## src/rtl/distortion_processor.sv

```systemverilog
// Scales a signed sample by gainNum/gainDen (multiply, 32-step restoring divide),
// hard-clips to +/-CLIP_LEVEL and emits one output sample with a valid strobe.
module distortion_processor #(
   parameter logic signed [15:0] CLIP_LEVEL = 16'sd8000,
   parameter int                 DROP_CNT_W = 8
) (
   input  logic                    CLK,
   input  logic                    RST_N,
   input  logic signed [15:0]      sample_in,
   input  logic                    sample_valid,
   input  logic signed [15:0]      gainNum,
   input  logic signed [15:0]      gainDen,
   output logic signed [15:0]      sample_out,
   output logic                    out_valid,
   output logic                    busy,
   output logic [DROP_CNT_W-1:0]   drop_count
);

   typedef enum logic [1:0] {IDLE, MUL, DIV, SAT} state_t;

   localparam logic signed [31:0] CLIP_HI = 32'(CLIP_LEVEL);
   localparam logic signed [31:0] CLIP_LO = -CLIP_HI;

   state_t               state_reg, state_next;
   logic [5:0]           iter_reg;
   logic signed [15:0]   sample_reg;
   logic [15:0]          num_reg, den_reg;
   logic                 sign_reg;
   logic [31:0]          quot_reg;
   logic [16:0]          rem_reg;

   logic signed [15:0]   gain_raw  [2];
   logic [15:0]          gain_safe [2];
   logic signed [31:0]   product;
   logic [31:0]          product_mag;
   logic [16:0]          rem_shift, rem_sub;
   logic                 rem_ge;
   logic signed [31:0]   quot_signed;
   logic signed [15:0]   clip_val;

   assign gain_raw[0] = gainNum;
   assign gain_raw[1] = gainDen;

   // Non-positive gain operands collapse to 1 so the divide always sees a positive divisor.
   genvar gi;
   generate
      for (gi = 0; gi < 2; gi++) begin : g_sanitise
         assign gain_safe[gi] = (gain_raw[gi] <= 16'sd0) ? 16'd1 : gain_raw[gi];
      end
   endgenerate

   assign product     = 32'(sample_reg) * 32'($signed(num_reg));
   assign product_mag = product[31] ? $unsigned(-product) : $unsigned(product);

   // One restoring-divide step: shift in the next dividend bit, subtract if it fits.
   assign rem_shift = {rem_reg[15:0], quot_reg[31]};
   assign rem_ge    = rem_reg[16] | (rem_shift >= {1'b0, den_reg});
   assign rem_sub   = rem_shift - {1'b0, den_reg};

   assign quot_signed = sign_reg ? -$signed(quot_reg) : $signed(quot_reg);

   always_ff @(posedge CLK or negedge RST_N) begin
      if (!RST_N) state_reg <= IDLE;
      else        state_reg <= state_next;
   end

   always_comb begin
      state_next = state_reg;
      case (state_reg)
         IDLE:    if (sample_valid) state_next = MUL;
         MUL:     state_next = DIV;
         DIV:     if (iter_reg == 6'd31) state_next = SAT;
         default: state_next = IDLE;
      endcase
   end

   always_comb begin
      busy = (state_reg != IDLE);
      if (quot_signed > CLIP_HI)      clip_val = CLIP_LEVEL;
      else if (quot_signed < CLIP_LO) clip_val = -CLIP_LEVEL;
      else                            clip_val = quot_signed[15:0];
   end

   always_ff @(posedge CLK or negedge RST_N) begin
      if (!RST_N) begin
         sample_reg <= '0;
         num_reg    <= '0;
         den_reg    <= '0;
         sign_reg   <= 1'b0;
         quot_reg   <= '0;
         rem_reg    <= '0;
         iter_reg   <= '0;
         sample_out <= '0;
         out_valid  <= 1'b0;
      end else begin
         out_valid <= 1'b0;
         case (state_reg)
            IDLE: if (sample_valid) begin
               sample_reg <= sample_in;
               num_reg    <= gain_safe[0];
               den_reg    <= gain_safe[1];
            end
            MUL: begin
               sign_reg <= product[31];
               quot_reg <= product_mag;
               rem_reg  <= '0;
               iter_reg <= '0;
            end
            DIV: begin
               rem_reg  <= rem_ge ? rem_sub : rem_shift;
               quot_reg <= {quot_reg[30:0], rem_ge};
               iter_reg <= iter_reg + 6'd1;
            end
            default: begin
               sample_out <= clip_val;
               out_valid  <= 1'b1;
            end
         endcase
      end
   end

   always_ff @(posedge CLK or negedge RST_N) begin
      if (!RST_N)
         drop_count <= '0;
      else if (busy && sample_valid && (drop_count != '1))
         drop_count <= drop_count + DROP_CNT_W'(1);
   end

endmodule

```

## config.mk

```make
export PLATFORM = ihp-sg13g2
export DESIGN_NAME = distortion_processor
export DESIGN_NICKNAME = d
export VERILOG_FILES = /design/src/rtl/distortion_processor.sv
export SDC_FILE = /design/constraint.sdc
export NUM_CORES = 1
export LEC_CHECK = 0
export BUFFER_PORTS_ARGS = -buffer_cell sg13g2_buf_2
export CORE_UTILIZATION = 30
export DETAILED_ROUTE_END_ITERATION = 7
export PLACE_DENSITY_LB_ADDON = 0.2
export SLEW_MARGIN = 25
export SYNTH_ARGS = -nofsm -noshare
export SYNTH_HDL_FRONTEND = slang
export SYNTH_SLANG_ARGS = --single-unit
```

## constraint.sdc

```tcl
create_clock -name CLK -period 13.79 [get_ports CLK]
set_input_delay 2.0685 -clock CLK [delete_from_list [all_inputs] [get_ports CLK]]
set_output_delay 2.0685 -clock CLK [all_outputs]
set_load 0.01 [all_outputs]
```

Word level (Yosys, flattened, before mapping)
Index checks and enable logic that the tools add are counted.
{ "word_totals": {"ff_bits": 131, "inputBits": 51} }
{ "classes": {"add_sub_neg": 5, "mul": 1, "magnitude_cmp": 5, "n_eq_ne": 6, "n_mux": 14, "bitwise_logic": 1, "reduce_logical": 8} }
{ "ops": {"columns": ["cell", "count"], "rows": [
  ["16-bit 2-to-1 mux", 4],
  ["32-bit 2-to-1 mux", 2],
  ["32-bit negation", 2],
  ["32-bit case mux with 2 select lines", 1],
  ["17-bit case mux with 2 select lines", 1],
  ["32-bit by 14-bit greater-than comparator with 1-bit output (second input constant)", 1],
  ["16-bit by 1-bit <= comparator with 1-bit output (second input constant)", 2],
  ["32-bit by 14-bit less-than comparator with 1-bit output (second input constant)", 1],
  ["16-bit by 16-bit multiplier with 32-bit output", 1],
  ["17-bit by 16-bit >= comparator with 1-bit output", 1],
  ["17-bit 2-to-1 mux", 1],
  ["17-bit by 16-bit subtractor with 17-bit output", 1],
  ["6-bit case mux with 2 select lines", 1],
  ["8-bit by 1-bit adder with 8-bit output (second input constant)", 1],
  ["8-bit != test (second input constant)", 1],
  ["6-bit by 1-bit adder with 6-bit output (second input constant)", 1],
  ["6-bit by 5-bit == test with 1-bit output (second input constant)", 1],
  ["2-bit case mux with 3 select lines", 1],
  ["2-bit 2-to-1 mux", 2],
  ["2-bit != test (second input constant)", 2],
  ["2-bit AND reduction", 2],
  ["2-bit nonzero test", 2],
  ["3-bit OR reduction", 1],
  ["2-bit by 1-bit == test with 1-bit output (second input constant)", 1],
  ["5 further kinds", 6]
]} }

Longest topological paths before layout
{ "depth": {"depth_word": 5, "ltp_mapped": 41} }

Worst setup path before layout
OpenSTA, ideal clock, no wires.
{ "synth_timing": {"kind": "reg2reg", "from": "register sample_reg[2]", "to": "register quot_reg[13]", "t_arrival_ns": 4.209, "t_required_ns": 13.668, "setup_slack_ns": 9.459, "path_stages_with_launch": 38, "period_less_slack_ns": 4.331, "cell_sequence": "dfrbpq_1 > buf_8 > buf_16 > buf_4 > buf_8 > nand4_1 > o21ai_1 > buf_2 > xnor2_1 > xnor2_1 > mux2_1 > nand3b_1 > a221oi_1 > xnor2_1 > nand2_2 > a221oi_1 > o21ai_1 > and2_1 > (+2 left out) > a22oi_1 > buf_4 > or3_2 > nand4_1 > a22oi_1 > buf_2 > o21ai_1 > a221oi_1 > o21ai_1 > a21o_1 > a22oi_1 > and2_1 > buf_8 > buf_16 > a21oi_1 > xnor2_1 > mux2_1 > mux2_1"} }
{ "synth_via": {"elab_chain_len": 4} }
{ "synth_lines": {"columns": ["item", "line", "rtl"], "rows": [
  ["start, declared", "26", "logic signed [15:0] sample_reg;"],
  ["start signal, assigned", "99", "sample_reg <= sample_in;"],
  ["16-bit by 16-bit multiplier with 32-bit output (*)", "52", "assign product = 32'(sample_reg) * 32'($signed(num_reg));"],
  ["32-bit negation", "53", "assign product_mag = product[31] ? $unsigned(-product) : $unsigned(product);"],
  ["32-bit 2-to-1 mux (*)", "53", null],
  ["32-bit case mux with 2 select lines (*)", "97", "case (state_reg)"],
  ["end signal, assigned", "105", "quot_reg <= product_mag;"],
  ["end signal, assigned", "111", "quot_reg <= {quot_reg[30:0], rem_ge};"],
  ["end, declared", "29", "logic [31:0] quot_reg;"]
]} }
Every way passes the cells marked *; elsewhere a longest branch is shown, timed or not.
A chain may end at the register's enable or synchronous reset.

Final worst setup path
{ "layout_timing": {"from": "register sample_reg[3]", "to": "register quot_reg[17]"} }
Same word-level chain as after synthesis.

==> reports/results.tsv <==
metric	value	unit
Setup Fix Bufs, Post-CTS	0	
final hold viol count	0	
register area	6220	um^2
pre-CTS setup slack	7730	ps
Worst Path Max Fanout	8	
period utilization	43.6	%
Mapped Cells	3484	
max-fanout violation count	1	
first-pass GRT wire length	148	mm
#FFs+latches synth	127	
Max-slew headroom	77.5	%
gpl congestion	0.456	
number of antenna violations at the first check in global routing	0	
clock sinks	127	
starting density of the core	30.4	%
total track usage	7.69	%
gr ovfl total	0	
Worst R2R End	quot_reg[17]$_DFFE_PN0P_	
crit-path max cell delay	350	ps
Core ar.	133000	um^2
Area Growth Syn to Fin	1.96	%
RSZ-0062 raised after global routing	no	
Worst Path Arrival	6190	ps
Reg2Reg Launch Point	sample_reg[3]$_DFFE_PN0P_	
post-detailed-placement half-perimeter wirelength	80.3	mm
Synth Area per Inst	11.7	um^2
crit end category	flop	
worst setup margin	7770	ps
TritonCTS clock tree	built	
Register-to-Register Path Depth	32	
synthesized area	40600	um^2
failing checks	max-fanout violations	
crit path to	quot_reg[17]$_DFFE_PN0P_	
Worst-path clk slew	30	ps
largest net degree at the start of global routing	17	
vias in the first global route	21983	
die area	162000	um^2
H-tree Lvls	5	
Hold Buf Count CTS	0	
multi-input logic area	29800	um^2
Vias/cell	6.42	
share of post-route cells with drive strength above 1	4.18	%
Detail Route Antenna Nets	0	
number of fill cells	9261	
Top Ports	77	
WP data required	13960	ps
Final Setup Violations	0	
FMAX	166	MHz
CTS root buf	buf_16	
Post-Syn Nets	3535	
Die Y-Extent	403	um
WL per Instance	28.1	um
dpl cell area	39200	um^2
warnings from Yosys	1	
MaxCap Viol Count	0	
Worst Skew	28.8	ps
Max clock buf depth	3	
slowest cell on the critical path	a221oi_1	
fin. max-slew vios	0	
NumNets Final	3518	
Final TNS setup	0	ps
drt drc	0	
post-cts resize count	0	
R2R setup slack	7770	ps
CP startpoint	sample_reg[3]$_DFFE_PN0P_	
synth unique cells	36	
# rows	96	
drt first pass iters	5	
min Tclk post-route	6020	ps
total CTS buffers	49	
IO Port Bufs	76	
DR iter-0 viols	1138	
slew of the pin with the lowest slew margin	563	ps
total number of vias	22258	
status	complete, but fails checks	
Startpoint Class	flop	
part of the Yosys area used for sequential elements	15.3	%
# diodes	0	
TAP cells	0	
worst skew pair latency	320	ps
max FFs per register	32	
drt total wl	97.3	mm
final instance area	41400	um^2
Crit Path Category	flop to flop	
Die X	403	um
worst min-delay path class	flop to flop	
-- cell usage after synthesis (all sizes together) --
master    n  area, um^2
nand4    87         947
dfrbpq  127        6220
nand3    98         889
a22oi    99        1070
mux2    104        1890
xor2    156        2260
and3     26         330
nand2b   98         889
o21ai   374        3390
nor2    238        1740
nor2b    45         408
or4      16         232
buf     384        3860
nor4     31         370
nor3     81         757
a21oi   222        2040
and2     91         826
and4     21         305
nand2   452        3300
a21o     66         838
inv     133         724
nand3b   17         216
or3      17         218
xnor2   388        5630
a221oi   42         610
or2      71         644
-- placed cells by master (no fill, tap or decap) --
cell,instances
a21o_1,66
a21oi_1,217
a21oi_2,5
a221oi_1,42
a22oi_1,99
and2_1,91
and3_1,26
and4_1,21
buf_1,240
buf_16,49
buf_2,76
dfrbpq_1,127
inv_1,134
mux2_1,104
nand2_1,447
nand2_2,5
nand2b_1,98
nand3_1,98
nand3b_1,17
nand4_1,87
nor2_1,235
nor2_2,3
nor2b_1,45
nor3_1,78
nor3_2,3
nor4_1,28
nor4_2,3
o21ai_1,374
or2_1,71
or3_1,16
or3_2,1
or4_1,16
xnor2_1,388
xor2_1,156
-- area by class of cell --
type,instances,area share (%)
clock inverter,1,0.0131
timing repair buffer,316,5.87
inverter,133,1.75
multi-input combinational,2840,72.0
sequential,127,15.0
clock buffer,49,5.37
-- stage by stage --
stage / instances / util, % / hold slack (ps)
floorplan: 3484 / - / 262
global placement: 3416 / 29.4 / 272
detailed placement: 3416 / 29.4 / 275
CTS: 3466 / 31.0 / 283
global route: 3466 / 31.0 / 277
finish: 3466 / 31.0 / 280
-- critical path: cells and delay by family, from the launching register on --
kind                      cells  cell delay (ps)
AOI/OAI and AO/OA            13             2370
xor gates and xnor gates      4              660
buffers and inverters         3              650
DFF                           1              240
muxes                         2              240
and+or+nand+nor              10             1710
-- metal layers --
| metal | track usage, % | routed length [um] | up-vias |
|---|---|---|---|
| Metal1 | - | - | 11722 |
| Metal4 | 0 | 1660 | 6 |
| Metal2 | 17.8 | 50200 | 10249 |
| Metal3 | 13.3 | 45400 | 281 |
| Metal5 | 0 | 68 | - |
-- how the worst min path moves through the flow --
stage,startpoint,endpoint,slack [ps],depth (start not counted)
after floorplan,den_reg[3]$_DFFE_PN0P_,den_reg[3]$_DFFE_PN0P_,260,2
after detailed placement,num_reg[12]$_DFFE_PN0P_,num_reg[12]$_DFFE_PN0P_,280,2
after CTS,num_reg[12]$_DFFE_PN0P_,num_reg[12]$_DFFE_PN0P_,280,2
after global placement,num_reg[12]$_DFFE_PN0P_,num_reg[12]$_DFFE_PN0P_,270,2
final,sample_out[7]$_DFFE_PN0N_,sample_out[7]$_DFFE_PN0N_,280,2
after global routing,rem_reg[13]$_DFFE_PN0P_,rem_reg[14]$_DFFE_PN0P_,280,2
-- cell families (layout without fill, tap and decap cells) --
kind of cell	Yosys count	after routing	synth area share, %
mux	104	104	4.65
buf+inv	517	499	11.3
flops	127	127	15.3
xor+xnor	544	544	19.4
simple gates	1389	1389	29.7
compound gates	803	803	19.6
Power is not shown: default switching activity piles up to over one toggle a cycle in this logic, so the estimate is an artifact.
